### config.mk
export PLATFORM = ihp-sg13g2
export DESIGN_NAME = bsg_downstream_deser_fifo
export DESIGN_NICKNAME = d
export VERILOG_FILES = /design/src/rtl/bsg_downstream_deser_fifo.sv
export SDC_FILE = /design/constraint.sdc
export NUM_CORES = 1
export LEC_CHECK = 0
export ABC_AREA = 1
export CORE_AREA = 18 18 205 208
export CTS_CLUSTER_DIAMETER = 40
export DETAILED_ROUTE_END_ITERATION = 6
export DIE_AREA = 0 0 223 226
export DONT_BUFFER_PORTS = 1
export PLACE_DENSITY_LB_ADDON = 0.1
export SLEW_MARGIN = 20
export SYNTH_ARGS = -nofsm -noshare
export SYNTH_HDL_FRONTEND = slang
export SYNTH_SLANG_ARGS = --single-unit
### constraint.sdc
create_clock -name clk -period 1.43 [get_ports clk]
set_input_delay 0.286 -clock clk [delete_from_list [all_inputs] [get_ports clk]]
set_output_delay 0.286 -clock clk [all_outputs]
set_load 0.1 [all_outputs]
### src/rtl/bsg_downstream_deser_fifo.sv
// Downstream receive stage: packs IO_W-bit beats into CORE_W-bit words, queues
// up to DEPTH words for the core, and returns one credit token per word popped.
module bsg_downstream_deser_fifo #(
    parameter int IO_W  = 8,
    parameter int BEATS = 4,
    parameter int DEPTH = 4
) (
    input  logic                          clk,
    input  logic                          rst,
    input  logic                          io_valid_in,
    input  logic [IO_W-1:0]               io_data_in,
    output logic                          io_token_out,
    output logic                          core_valid_out,
    output logic [IO_W*BEATS-1:0]         core_data_out,
    input  logic                          core_ready,
    output logic                          full,
    output logic [$clog2(DEPTH):0]        count,
    output logic [$clog2(BEATS)-1:0]      beat_cnt,
    output logic                          overflow_err
);

    localparam int CORE_W = IO_W * BEATS;
    localparam int AW     = $clog2(DEPTH);
    localparam int BW     = $clog2(BEATS);

    logic [CORE_W-1:0] asm_q, asm_d;
    logic [BW-1:0]     beatCnt_q, beatCnt_d;
    logic [AW:0]       wptr_q, wptr_d, rptr_q, rptr_d;
    logic              token_q, token_d;
    logic              overflow_q, overflow_d;
    logic [CORE_W-1:0] mem_q [DEPTH];

    logic empty, isFull, lastBeat, pop, push;

    assign empty    = (wptr_q == rptr_q);
    assign isFull   = (wptr_q[AW] != rptr_q[AW]) && (wptr_q[AW-1:0] == rptr_q[AW-1:0]);
    assign lastBeat = io_valid_in && (beatCnt_q == BW'(BEATS - 1));
    assign pop      = !empty && core_ready;
    // A full FIFO still accepts the word if the head leaves on the same edge.
    assign push     = !rst && lastBeat && (!isFull || pop);

    always_comb begin
        asm_d      = asm_q;
        beatCnt_d  = beatCnt_q;
        wptr_d     = wptr_q;
        rptr_d     = rptr_q;
        overflow_d = overflow_q;
        token_d    = pop;
        if (io_valid_in) begin
            asm_d[int'(beatCnt_q) * IO_W +: IO_W] = io_data_in;
            beatCnt_d = lastBeat ? '0 : beatCnt_q + BW'(1);
        end
        if (push) begin
            wptr_d = wptr_q + (AW+1)'(1);
        end else if (lastBeat) begin
            overflow_d = 1'b1;
        end
        if (pop) begin
            rptr_d = rptr_q + (AW+1)'(1);
        end
    end

    always_ff @(posedge clk) begin
        if (rst) begin
            asm_q      <= '0;
            beatCnt_q  <= '0;
            wptr_q     <= '0;
            rptr_q     <= '0;
            token_q    <= 1'b0;
            overflow_q <= 1'b0;
        end else begin
            asm_q      <= asm_d;
            beatCnt_q  <= beatCnt_d;
            wptr_q     <= wptr_d;
            rptr_q     <= rptr_d;
            token_q    <= token_d;
            overflow_q <= overflow_d;
        end
    end

    // Storage needs no reset: the output is gated while the FIFO is empty.
    always_ff @(posedge clk) begin
        if (push) begin
            mem_q[wptr_q[AW-1:0]] <= asm_d;
        end
    end

    assign core_valid_out = !empty;
    assign core_data_out  = empty ? '0 : mem_q[rptr_q[AW-1:0]];
    assign io_token_out   = token_q;
    assign full           = isFull;
    assign count          = wptr_q - rptr_q;
    assign beat_cnt       = beatCnt_q;
    assign overflow_err   = overflow_q;

endmodule

### Word level (Yosys, flattened, before mapping)

Memory sizes are Yosys's and may differ from the RTL's. A register that Yosys moved wholly into a read port is not among the register bits.
Cells that the tools add are included.

| word-level totals | value |
|---|---|
| word-level logic and storage cells | 37 |
| output and inout bits | 41 |
| memories | 1 |
| flip-flop bits (word level) | 42 |
| memory bits (writable) | 128 |
| input port bits | 12 |

Memory list:

| name | depth | width | read ports | clocked after memory_dff | write ports | RTL line | RTL |
|---|---|---|---|---|---|---|---|
| mem_q | 4 | 32 | 1 | 1 | 1 | 31 | `logic [CORE_W-1:0] mem_q [DEPTH];` |

| operators by class | value |
|---|---|
| shifts and indexed selects | 2 |
| bitwise operators | 1 |
| eq/ne operators | 4 |
| muxes and demuxes | 8 |
| add/sub/neg operators | 5 |
| reductions and logical operators | 10 |

Operators with widths:

| operator | count |
|---|---|
| 32-bit two-way mux | 2 |
| 5-bit negation with 33-bit output | 1 |
| 8-bit by 33-bit variable shift with 32-bit output (first input constant) | 1 |
| 8-bit by 33-bit indexed part select with 32-bit output | 1 |
| 32-bit bitwise mux | 1 |
| 3-bit by 1-bit adder with 3-bit output (second input constant) | 2 |
| 2-bit two-way mux | 3 |
| 1-bit logical AND | 5 |
| 3-bit equality test | 1 |
| 1-bit zero test | 3 |
| 3-bit subtractor | 1 |
| 2-bit by 1-bit adder with 2-bit output (second input constant) | 1 |
| 2-bit equality test | 1 |
| 2-bit equality test (second input constant) | 1 |
| 1-bit two-way mux | 2 |
| 2-bit AND reduction | 1 |
| 1-bit logical OR | 1 |
| 1-bit != test | 1 |
| 1-bit NOT | 1 |

### Longest topological paths before layout

Gate-level depths: netlist of run 1.

| depth | value |
|---|---|
| depth after elaboration | 7 |
| depth in mapped cells | 11 |
| gate-level depth less buffers | 7 |

### Worst setup path before layout of run 1

No wires, ideal clock.

| timing | value |
|---|---|
| path kind | flip-flop to output port |
| from | reg rptr_q[0] |
| to | out core_data_out[10] |
| slack | -1.242 ns |
| stages on the path, launching flop included | 8 |
| arrival | 2.386 ns |
| data required time | 1.144 ns |
| cells stage by stage | dfrbpq_1 buf_8 xor2_1 nor2_2 nand2_1 inv_1 buf_2 nor2_1 |

| between the ends | value |
|---|---|
| word-level cells in the longest chain between the ends | 2 |

RTL lines:

| element | RTL line | RTL |
|---|---|---|
| from (decl) | 28 | `logic [AW:0] wptr_q, wptr_d, rptr_q, rptr_d;` |
| from (signal assigned) | 75 | `rptr_q <= rptr_d;` |
| 3-bit equality test | 35 | `assign empty = (wptr_q == rptr_q);` |
| 32-bit two-way mux | 89 | `assign core_data_out = empty ? '0 : mem_q[rptr_q[AW-1:0]];` |
| to (decl) | 14 | `output logic [IO_W*BEATS-1:0] core_data_out,` |

No other way between the ends.

### Worst setup path after layout of run 1

| timing | value |
|---|---|
| from | reg rptr_q[0] |
| to | out core_data_out[22] |

Same word-level chain as after synthesis.

==> flow_summary.rst, run 1 <==
.. list-table::
   :header-rows: 1

   * - Metric
     - Value
   * - Total global-route track usage
     - 0.0898
   * - Cell count after synthesis
     - 1019
   * - Count of filler cells inserted in the layout
     - 1821
   * - Tightest hold margin
     - 37.9 ps
   * - Layout-stage area growth over the synthesis result
     - 29.9%
   * - GR Overflow Total
     - 0
   * - Category of the critical setup timing path
     - register to output pin
   * - N_taps
     - 0
   * - Number of diodes added for antenna fixing
     - 0
   * - Detailed Place HPWL
     - approximately 25000 µm
   * - Category of the worst setup path launch point
     - register
   * - Worst Path Arrival
     - 1310 ps
   * - Highest achievable clock rate
     - 0.627 GHz
   * - Wire length of the first global-routing pass
     - 52000 µm
   * - Cell occurring most often along the worst timing path
     - sg13g2_nor2_2
   * - Power density over cell area
     - 542 nW/µm²
   * - Placed Area
     - roughly 19000 µm²
   * - Vias
     - 7658
   * - Capture instance of the worst register-to-register path
     - mem_q[0][6]
   * - Area fraction of the dominant cell type after synthesis
     - 0.492
   * - Initial Util
     - 0.485
   * - Top cells by area, synth
     - sg13g2_dfrbpq_1 (49%), sg13g2_nand2_2 (8.7%), sg13g2_nand4_1 (8.1%), sg13g2_nand2_1 (6.7%), sg13g2_mux2_1 (3.4%)
   * - Summed area of non-filler cells in the final layout
     - approximately 22000 µm²
   * - Routed length on Metal4
     - a little over 1000 µm
   * - Area of the core
     - between 30000 and 40000 µm²
   * - Count of warnings emitted by yosys
     - 1
   * - TritonCTS buffer count
     - 49
   * - Number of detailed-routing iterations run before antenna repair
     - 4
   * - Average routed wire per standard cell
     - 24.3 µm
   * - Full die area
     - 50400 µm²
   * - Number of global-route vias before repair
     - 7801
   * - Number of cell rows
     - 50
   * - Violations in the final reports
     - fanout limit, setup timing
   * - Synthesis-stage register bit count
     - 172
   * - # setup viols final
     - 34
   * - Status
     - complete, but fails checks
   * - Mean Syn Cell Area
     - 16.8 µm²
   * - Crit-path slowest cell
     - sg13g2_dfrbpq_2
   * - Worst supply voltage drop on vdd
     - 0.0145 V
   * - Number of nets still failing antenna checks after routing
     - 0
   * - Routed wire length
     - 34200 µm
   * - Drt drc
     - 0
   * - Depth of the most critical reg-to-reg path
     - 12
   * - Share of the yosys chip area belonging to registers
     - 0.492
   * - Delay of the slowest cell on the worst path
     - 200 ps
   * - Die boundary width
     - around 220 µm
   * - Layout Skew
     - between 4 and 5 ps
   * - Startpoint of the tightest hold check path
     - io_valid_in
   * - Post-route clock period utilization
     - 1.11
   * - Hold Path Cell Cnt
     - 2
   * - Largest net degree at the start of global routing
     - 43
   * - Fraction of layout instances using a drive strength above 1
     - 0.287
   * - Count of port buffers added during placement
     - 0
   * - Maximum buffer depth of the clock tree
     - 3
   * - Routability congestion estimate
     - a little over 0.5
   * - Number of antenna violations at the first check in global routing
     - 0
   * - Worst-path fanout max
     - 8
   * - Worst min-delay path endpoint
     - beat_cnt[0]
   * - Clock-pin slew on the worst setup and hold paths
     - 30 ps
   * - Number of max-fanout violations in the final report
     - 1
   * - Transition time at the pin with the least slew margin
     - 442 ps
   * - Post-synthesis instance area
     - 17100 µm²
   * - Die Y-Extent
     - 226 µm
   * - H-tree levels
     - 5
   * - Yosys cell types
     - 24
   * - Worst r2r src
     - rptr_q[0]
   * - TritonCTS clock tree
     - built
   * - Worst-case headroom to the max-slew limit
     - 0.824
   * - Routed vias/inst
     - roughly 5.4
   * - Routed wl Metal3
     - around 15000 µm
   * - Boundary Pins
     - between 50 and 60
   * - Clock root cell
     - sg13g2_buf_8
   * - Final number of max-transition violations
     - 0
   * - Net count of the finished layout
     - 1408
   * - Leak
     - 970 nW
   * - Clock latency of the later-clocked register in the worst-skew pair
     - ~370 ps
   * - Worst reg-to-reg setup slack
     - 40 ps
   * - Post-layout minimum cycle time
     - 1590 ps
   * - Setup slack after layout
     - -164 ps
   * - HP Class
     - primary input to register
   * - Critical path endpoint category
     - output pin
   * - Pre-CTS setup slack
     - 51.3 ps
   * - Initial DRC Count
     - ~340
   * - TritonCTS sink count
     - 172
   * - Cell breakdown of the critical path
     - xor2_1 -> nor2_2 -> nand2_2 -> inv_8 -> buf_16 -> nor2_2 -> buf_8
   * - Largest area contributor in the netlist
     - sg13g2_dfrbpq_1
   * - Setup repair after global routing missed its margin
     - true
   * - Required time at the endpoint of the critical path
     - approximately 1100 ps
   * - Wire length the detailed router placed on Metal2
     - 17800 µm
   * - Final number of hold-violating endpoints
     - 0
   * - Max-cap violations
     - 0
-- worst max-delay path: cells and delay by family, from the launching register on --
kind	cells	cell delay, ps
flip-flops	1	200
buffers and inverters	3	330
AND/OR/NAND/NOR	3	280
XOR/XNOR	1	130
-- registers in the layout, indices dropped and copies added (netlist names), named ones only --
| name | cells |
|---|---|
| asm_q | 32 |
| beat_cnt | 2 |
| io_token_out | 1 |
| mem_q | 128 |
| overflow_err | 1 |
| rptr_q | 3 |
| wptr_q | 3 |
-- repair_timing --
| item | 4_1_cts | 5_1_grt |
|---|---|---|
| setup endpoints to repair | 37 | 166 |
| resized for setup | 100 | 30 |
| hold buffers | 2 | 0 |
| hold endpoints to repair | 43 | 0 |
| setup buffers | 19 | 22 |
| pin swaps | 32 | 24 |
-- cells in the final DEF, fill, tap and decap left out, types with 6 or more instances in the layout --
cell type / instances
sg13g2_a21oi_1: 38
sg13g2_a21oi_2: 9
sg13g2_a22oi_1: 32
sg13g2_buf_1: 102
sg13g2_buf_16: 23
sg13g2_buf_2: 44
sg13g2_buf_4: 15
sg13g2_buf_8: 114
sg13g2_dfrbpq_1: 165
sg13g2_dfrbpq_2: 7
sg13g2_inv_1: 59
sg13g2_mux2_1: 32
sg13g2_nand2_1: 146
sg13g2_nand2_2: 150
sg13g2_nand2b_1: 33
sg13g2_nand3_1: 8
sg13g2_nand4_1: 128
sg13g2_nor2_1: 16
sg13g2_nor2_2: 35
sg13g2_nor2b_1: 34
sg13g2_o21ai_1: 24
sg13g2_tiehi: 172
sg13g2_xor2_1: 6
-- metrics by stage --
stage	total power (W)	util	TNS (ps)	std cells
6_report	0.0121	0.630	-5050	1406
4_1_cts	0.0121	0.619	-4950	1381
3_3_place_gp	0.00712	0.552	0	1299
3_5_place_dp	0.00712	0.552	0	1299
2_1_floorplan	0.00704	-	-73780	1190
5_1_grt	0.0124	0.630	-8880	1406
-- logic make-up (layout without fill, tap and decap cells) --
| group | after synthesis | in the layout | synth area share |
|---|---|---|---|
| AND/OR/NAND/NOR | 555 | 555 | 0.300 |
| flip-flops | 172 | 172 | 0.492 |
| buffers and inverters | 147 | 363 | 0.108 |
| AO/OA/AOI/OAI | 103 | 103 | 0.0579 |
| multiplexers | 32 | 32 | 0.0339 |
| XOR/XNOR | 9 | 9 | 0.00763 |
| other | 1 | 172 | 0.000424 |
-- layout make-up --
cell class                      count  area, µm²  area share
Tie cell                          172       1250      0.0561
Clock buffer                       49       1500      0.0676
Clock inverter                     12       65.3     0.00294
Multi-Input combinational cell    699       7070       0.318
Timing Repair Buffer              251       3620       0.163
Sequential cell                   172       8440       0.379
Inverter                           51        299      0.0135
-- where the power goes --
| part | switching (W) | internal (W) |
|---|---|---|
| Combinational | 0.000286 | 0.000170 |
| Sequential | 0.0000324 | 0.00664 |
| Clock | 0.00159 | 0.00334 |
-- layer usage --
metal   GRT usage  vias up  share of wire
Metal1          -     4145              -
Metal2      0.212     3388           0.52
Metal3      0.152      125           0.45
Metal4          0        0          0.030
Metal5          0        -              0
-- worst max-delay path by stage --
stage                     startpoint           endpoint  slack (ps)  depth (start not counted)
final                      rptr_q[0]  core_data_out[22]        -160                          7
after global routing       rptr_q[0]  core_data_out[22]        -260                          7
after CTS                   register   core_data_out[5]        -170                          6
after detailed placement   wptr_q[1]       mem_q[2][15]          50                          6
after global placement     wptr_q[1]       mem_q[2][15]          80                          6
after floorplan            wptr_q[0]  core_data_out[10]        -760                          7
-- cells in the mapped netlist (all sizes together) --
cell    count
buf        96
nor2       51
nand2     296
nor3        3
xnor2       3
xor2        6
mux2       32
a21oi      47
or2         1
a22oi      32
nand4     128
nor2b      35
inv        51
o21ai      24
dfrbpq    172
nand3       8
tiehi       1
nand2b     33
(Power assumes the default switching activity.)
==> run 2: changes to the inputs <==
--- a/config.mk
+++ b/config.mk
@@ -16,3 +16,4 @@
 export SYNTH_ARGS = -nofsm -noshare
 export SYNTH_HDL_FRONTEND = slang
 export SYNTH_SLANG_ARGS = --single-unit
+export TNS_END_PERCENT = 5
==> run 2 against run 1 <==
  * The run still ends with fanout limit, setup timing unresolved
  * Sequential power hardly changed
  * Utilization is 0.92 points lower
  * Clock power increased by 0.8%
  * Sequential share of layout area is 0.54 points higher
  * Fmax grew 0.60%
  * Design area shrank 1.5%
==> flow_summary.rst, run 2 (same netlist as run 1, synthesis figures left out) <==
.. list-table::
   :header-rows: 1

   * - Metric
     - Value
   * - Worst-case headroom to the max-slew limit
     - 0.825
   * - Power Internal
     - 0.0101 W
   * - GR Overflow Total
     - 0
   * - Tightest hold margin
     - between 30 and 40 ps
   * - Routed wire length
     - 34400 µm
   * - Worst Path Arrival
     - 1300 ps
   * - Number of detailed-routing iterations run before antenna repair
     - 4
   * - Wire length of the first global-routing pass
     - 53300 µm
   * - Setup repair after global routing missed its margin
     - true
   * - Number of nets still failing antenna checks after routing
     - 0
   * - Setup slack after layout
     - -155 ps
   * - Clock root cell
     - sg13g2_buf_8
   * - Worst-path fanout max
     - 8
   * - TritonCTS clock tree
     - built
   * - Reg power frac
     - 0.552
   * - Routed length on Metal4
     - approximately 320 µm
   * - Post-route clock period utilization
     - 1.11
   * - Post-layout minimum cycle time
     - between 1500 and 2000 ps
   * - Number of flip-flops in the largest register
     - 128
   * - Initial DRC Count
     - 331
   * - Drt drc
     - 0
   * - Count of port buffers added during placement
     - 0
   * - Violations in the final reports
     - fanout limit, setup timing
   * - Final number of max-transition violations
     - 0
   * - Critical path endpoint category
     - output pin
   * - Power density over cell area
     - 551 nW/µm²
   * - Boundary Pins
     - 53
   * - Die boundary width
     - ~220 µm
   * - Vias
     - between 7000 and 8000
   * - Clock-pin slew on the worst setup and hold paths
     - approximately 30 ps
   * - Highest achievable clock rate
     - 0.631 GHz
   * - Net count of the finished layout
     - ~1400
   * - Routed wl Metal3
     - 16100 µm
   * - N_taps
     - 0
   * - Combinational fraction of design power
     - 0.037
   * - Status
     - complete, but fails checks
   * - Die Y-Extent
     - 226 µm
   * - Average routed wire per standard cell
     - roughly 25 µm
   * - Routed vias/inst
     - 5.45
   * - Initial Util
     - 0.485
   * - Max-cap violations
     - 0
   * - Worst supply voltage drop on vdd
     - 0.0201 V
   * - Category of the worst setup path launch point
     - register
   * - Full die area
     - between 50000 and 60000 µm²
   * - Transition time at the pin with the least slew margin
     - 438 ps
   * - Highest signal layer in the routed design
     - Metal4
   * - Category of the critical setup timing path
     - register to output pin
   * - Required time at the endpoint of the critical path
     - 1140 ps
   * - Switching Fraction
     - 0.161
   * - Wire length the detailed router placed on Metal2
     - 18000 µm
   * - H-tree levels
     - 5
   * - Number of antenna violations at the first check in global routing
     - 0
   * - Summed area of non-filler cells in the final layout
     - 21900 µm²
   * - TritonCTS sink count
     - 172
   * - Number of cell rows
     - 50
   * - Final number of hold-violating endpoints
     - 0
   * - Layout-stage area growth over the synthesis result
     - 28.0%
   * - Most frequent cells in the layout
     - sg13g2_tiehi (172), sg13g2_dfrbpq_1 (168), sg13g2_nand2_1 (157)
   * - Net load switching power
     - ~0.0019 W
   * - Number of global-route vias before repair
     - 8015
   * - Detailed Place HPWL
     - 25300 µm
   * - Leak
     - between 900 and 1000 nW
   * - Area of the core
     - 35300 µm²
   * - TritonCTS buffer count
     - 49
   * - Placed Area
     - between 15000 and 20000 µm²
   * - Number of diodes added for antenna fixing
     - 0
   * - Number of max-fanout violations in the final report
     - 1
   * - Clock latency of the later-clocked register in the worst-skew pair
     - ~380 ps
   * - Total global-route track usage
     - 0.0917
   * - # setup viols final
     - 37
   * - Largest net degree at the start of global routing
     - 44
   * - HP Class
     - primary input to register
   * - Layout Skew
     - 4.80 ps
   * - Fraction of layout instances using a drive strength above 1
     - 0.264
   * - Maximum buffer depth of the clock tree
     - 3
   * - Clock network power share
     - 0.411
   * - Count of filler cells inserted in the layout
     - 1878
   * - Most common cell after layout, fill and taps aside
     - sg13g2_tiehi
   * - Routability congestion estimate
     - between 0.5 and 0.6
[run 2: critical path, cell delays in order, from the launching register on]
cell and delay [ps]:
sg13g2_dfrbpq_1 180, sg13g2_xor2_1 120, sg13g2_nor2_2 90, sg13g2_nand2_2 120
sg13g2_inv_8 90, sg13g2_buf_16 100, sg13g2_buf_1 70, sg13g2_nor2_2 40
sg13g2_buf_8 110
[run 2: what timing repair did]
action | CTS | global route
hold endpoints to repair | 44 | 0
hold buffers | 1 | 0
pin swaps | 10 | 8
setup endpoints to repair | 37 | 168
setup buffers | 13 | 8
resized for setup | 67 | 21
[run 2: metal layers]
| metal | up-vias | GRT usage |
|---|---|---|
| Metal3 | 83 | 0.158 |
| Metal5 | - | 0 |
| Metal4 | 0 | 0 |
| Metal1 | 4109 | - |
| Metal2 | 3353 | 0.214 |
[run 2: path summary, 6_finish.rpt]
kind,depth (start not counted),startpoint,end,slack (ps)
setup / recovery,8,wptr_q[0],core_data_out[4],-150
hold / removal,2,io_valid_in,beat_cnt[0],30
setup reg to reg,12,beat_cnt[0],mem_q[1][7],-10
hold reg to reg,2,mem_q[0][25],mem_q[0][25],280
[run 2: area by class of cell]
| cell class | count | area [µm²] | share of cell area |
|---|---|---|---|
| flip-flops and latches | 172 | 8430 | 0.385 |
| multi-input cells | 699 | 6970 | 0.318 |
| repair buffers | 230 | 3400 | 0.155 |
| clock buffers | 49 | 1500 | 0.0686 |
| tie cells | 172 | 1250 | 0.0569 |
| inverters | 51 | 294 | 0.0134 |
| clock inverters | 12 | 65.3 | 0.00298 |
[run 2: stage by stage]
stage | instances | worst slack [ps] | utilization | TNS [ps] | power [W]
floorplan | 1190 | -760 | - | -71790 | 0.00704
global placement | 1292 | 59.7 | 0.551 | 0 | 0.00712
detailed placement | 1295 | -74.6 | 0.551 | -258 | 0.00713
CTS | 1370 | -176 | 0.611 | -9230 | 0.0121
global route | 1385 | -267 | 0.621 | -11160 | 0.0124
finish | 1385 | -155 | 0.621 | -4450 | 0.0121
[run 2: power by group through the flow]
stage | combinational (W) | clock [W] | sequential [W]
after floorplan | 0.000303 | 0 | 0.00674
after global placement | 0.000395 | 0 | 0.00673
after detailed placement | 0.000397 | 0 | 0.00673
after CTS | 0.000426 | 0.00501 | 0.00667
after global routing | 0.000492 | 0.00521 | 0.00668
final | 0.000443 | 0.00497 | 0.00667
==> run 3: changes to the inputs <==
--- a/config.mk
+++ b/config.mk
@@ -6,10 +6,10 @@
 export NUM_CORES = 1
 export LEC_CHECK = 0
 export ABC_AREA = 1
-export CORE_AREA = 18 18 205 208
+export CORE_AREA = 18 18 184 187
 export CTS_CLUSTER_DIAMETER = 40
 export DETAILED_ROUTE_END_ITERATION = 6
-export DIE_AREA = 0 0 223 226
+export DIE_AREA = 0 0 202 205
 export DONT_BUFFER_PORTS = 1
 export PLACE_DENSITY_LB_ADDON = 0.1
 export SLEW_MARGIN = 20
==> run 3 against run 2 <==
  * Non-clock buffer count increased by 9
  * Clock skew increased by 11 ps
  * The run still ends with fanout limit, setup timing unresolved
  * Fmax decreased by 0.63%
  * Clock power about the same
  * Critical path depth decreased by 2
  * Combinational power increased by 3%
  * Worst hold slack improved by 8.5 ps
==> flow_summary.rst, run 3 (same netlist as run 1, synthesis figures left out) <==
.. list-table::
   :header-rows: 1

   * - Metric
     - Value
   * - Status
     - complete, but fails checks
   * - Violations in the final reports
     - fanout limit, setup timing
   * - Number of global-route vias before repair
     - about 8000
   * - Maximum buffer depth of the clock tree
     - 3
   * - Largest net degree at the start of global routing
     - 42
   * - Worst-path fanout max
     - 5
   * - Number of diodes added for antenna fixing
     - 0
   * - Net count of the finished layout
     - 1396
   * - N_taps
     - 0
   * - Layout Skew
     - 15.8 ps
   * - Worst r2r src
     - rptr_q[1]
   * - GR Overflow Total
     - 0
   * - Setup TNS after final layout
     - -5520 ps
   * - Wire length of the first global-routing pass
     - 52200 µm
   * - Capture instance of the worst register-to-register path
     - mem_q[3][25]
   * - Routed wire length
     - 35000 µm
   * - Clock-pin slew on the worst setup and hold paths
     - 30 ps
   * - Worst Path Arrival
     - 1310 ps
   * - Initial Util
     - 0.622
   * - Number of max-fanout violations in the final report
     - 1
   * - Placed Area
     - between 15000 and 20000 µm²
   * - Highest achievable clock rate
     - 0.627 GHz
   * - Critical Path End
     - core_data_out[3]
   * - Post-route clock period utilization
     - 1.12
   * - Depth of the most critical reg-to-reg path
     - 13
   * - Detailed Place HPWL
     - around 24000 µm
   * - Routability congestion estimate
     - 0.502
   * - Die boundary width
     - 202 µm
   * - Final number of max-transition violations
     - 0
   * - TritonCTS sink count
     - 172
   * - Setup repair after global routing missed its margin
     - true
   * - Storage cell area
     - 8440 µm²
   * - Summed area of non-filler cells in the final layout
     - 22100 µm²
   * - Final number of hold-violating endpoints
     - 0
   * - Power density over cell area
     - 548 nW/µm²
   * - Routed vias/inst
     - between 5 and 6
   * - Most frequent cells in the layout
     - sg13g2_tiehi (172), sg13g2_dfrbpq_1 (165), sg13g2_nand2_2 (148), sg13g2_nand2_1 (148), sg13g2_nand4_1 (128)
   * - Number of cell rows
     - 44
   * - Count of filler cells inserted in the layout
     - 1056
   * - Clock latency of the later-clocked register in the worst-skew pair
     - 380 ps
   * - Layout-stage area growth over the synthesis result
     - 29.2%
   * - Critical path endpoint category
     - output pin
   * - Die Y-Extent
     - between 200 and 250 µm
   * - Initial DRC Count
     - 470
   * - Drt drc
     - 0
   * - Max-cap violations
     - 0
   * - # setup viols final
     - 71
   * - Vias
     - 7952
   * - Share of the core filled with cells in the final layout
     - 0.803
   * - TritonCTS buffer count
     - 49
   * - Multi-input gate area in the final layout
     - 7020 µm²
   * - Post-layout minimum cycle time
     - 1590 ps
   * - Full die area
     - ~41000 µm²
   * - Post-placement cell count
     - 1306
   * - HP Class
     - primary input to register
   * - Most common cell after layout, fill and taps aside
     - sg13g2_tiehi
   * - Total global-route track usage
     - 0.109
   * - Category of the worst setup path launch point
     - register
   * - Required time at the endpoint of the critical path
     - 1140 ps
   * - Category of the critical setup timing path
     - register to output pin
   * - Filler-free cell count of the finished design
     - roughly 1400
   * - Average routed wire per standard cell
     - roughly 25 µm
   * - Number of antenna violations at the first check in global routing
     - 0
   * - Boundary Pins
     - 53
   * - Clock root cell
     - sg13g2_buf_8
   * - Fraction of layout instances using a drive strength above 1
     - 0.280
   * - Setup slack after layout
     - -165 ps
   * - Leak
     - 525 nW
   * - Worst-case headroom to the max-slew limit
     - 0.825
   * - Area of the core
     - 27500 µm²
   * - Number of flip-flops in the largest register
     - 128
   * - Worst supply voltage drop on vdd
     - 0.00975 V
   * - Transition time at the pin with the least slew margin
     - approximately 440 ps
   * - Number of nets still failing antenna checks after routing
     - 0
   * - Number of detailed-routing iterations run before antenna repair
     - 4
   * - Count of port buffers added during placement
     - 0
   * - TritonCTS clock tree
     - built
   * - Worst reg-to-reg setup slack
     - -80 ps
   * - Total power consumption of the routed design
     - 0.0121 W
   * - H-tree levels
     - 5
run 3: layer usage:
layer | share of wire | global-route usage | wire [µm] | vias to the layer above
Metal2 | 0.52 | 0.271 | 18300 | 3614
Metal5 | 0 | 0 | 0 | -
Metal1 | - | - | - | 4133
Metal3 | 0.44 | 0.175 | 15500 | 205
Metal4 | 0.032 | 0.000977 | 1120 | 0
run 3: how the worst min path moves through the flow:
stage | startpoint | end | slack [ps] | cells past startpoint
3_3_place_gp | mem_q[0][30] | mem_q[0][30] | 270 | 2
4_1_cts | io_valid_in | beat_cnt[0] | 20 | 2
3_5_place_dp | mem_q[0][28] | mem_q[0][28] | 280 | 2
5_1_grt | core_ready | io_token_out | 5 | 2
2_1_floorplan | mem_q[0][10] | mem_q[0][10] | 260 | 2
6_report | io_valid_in | beat_cnt[0] | 40 | 2
run 3: worst max-delay path, cell delays in order (launching register included):
cell	delay, ps
sg13g2_dfrbpq_2	250
sg13g2_buf_8	110
sg13g2_buf_8	70
sg13g2_mux2_1	160
sg13g2_a22oi_1	160
sg13g2_nor2_2	70
sg13g2_buf_8	110
run 3: where the power goes:
| part | internal (W) | switching, W | total (W) |
|---|---|---|---|
| Combinational | 0.000166 | 0.000292 | 0.000458 |
| Sequential | 0.00664 | 0.0000333 | 0.00667 |
| Clock | 0.00335 | 0.00165 | 0.00500 |
| Total | 0.0102 | 0.00198 | 0.0121 |
run 3: layout make-up:
class / count / area share
Sequential cell: 172 / 0.381
Clock buffer: 49 / 0.0680
Tie cell: 172 / 0.0564
Clock inverter: 12 / 0.00295
Inverter: 51 / 0.0133
Timing Repair Buffer: 239 / 0.161
Multi-Input combinational cell: 699 / 0.317
run 3: metrics by stage:
| stage | hold slack, ps | worst slack, ps |
|---|---|---|
| floorplan | 264 | -760 |
| global placement | 273 | 21.7 |
| global route | 5.03 | -265 |
| detailed placement | 276 | -49.4 |
| finish | 40.4 | -165 |
| CTS | 19.4 | -174 |
run 3: what timing repair did:
| action | CTS | global route |
|---|---|---|
| hold buffers | 2 | 0 |
| setup buffers | 13 | 6 |
| endpoints found under the hold margin | 42 | 0 |
| setup endpoints to repair | 37 | 170 |
| pin swaps | 17 | 29 |
| resized for setup | 69 | 95 |
| gates cloned | 0 | 0 |
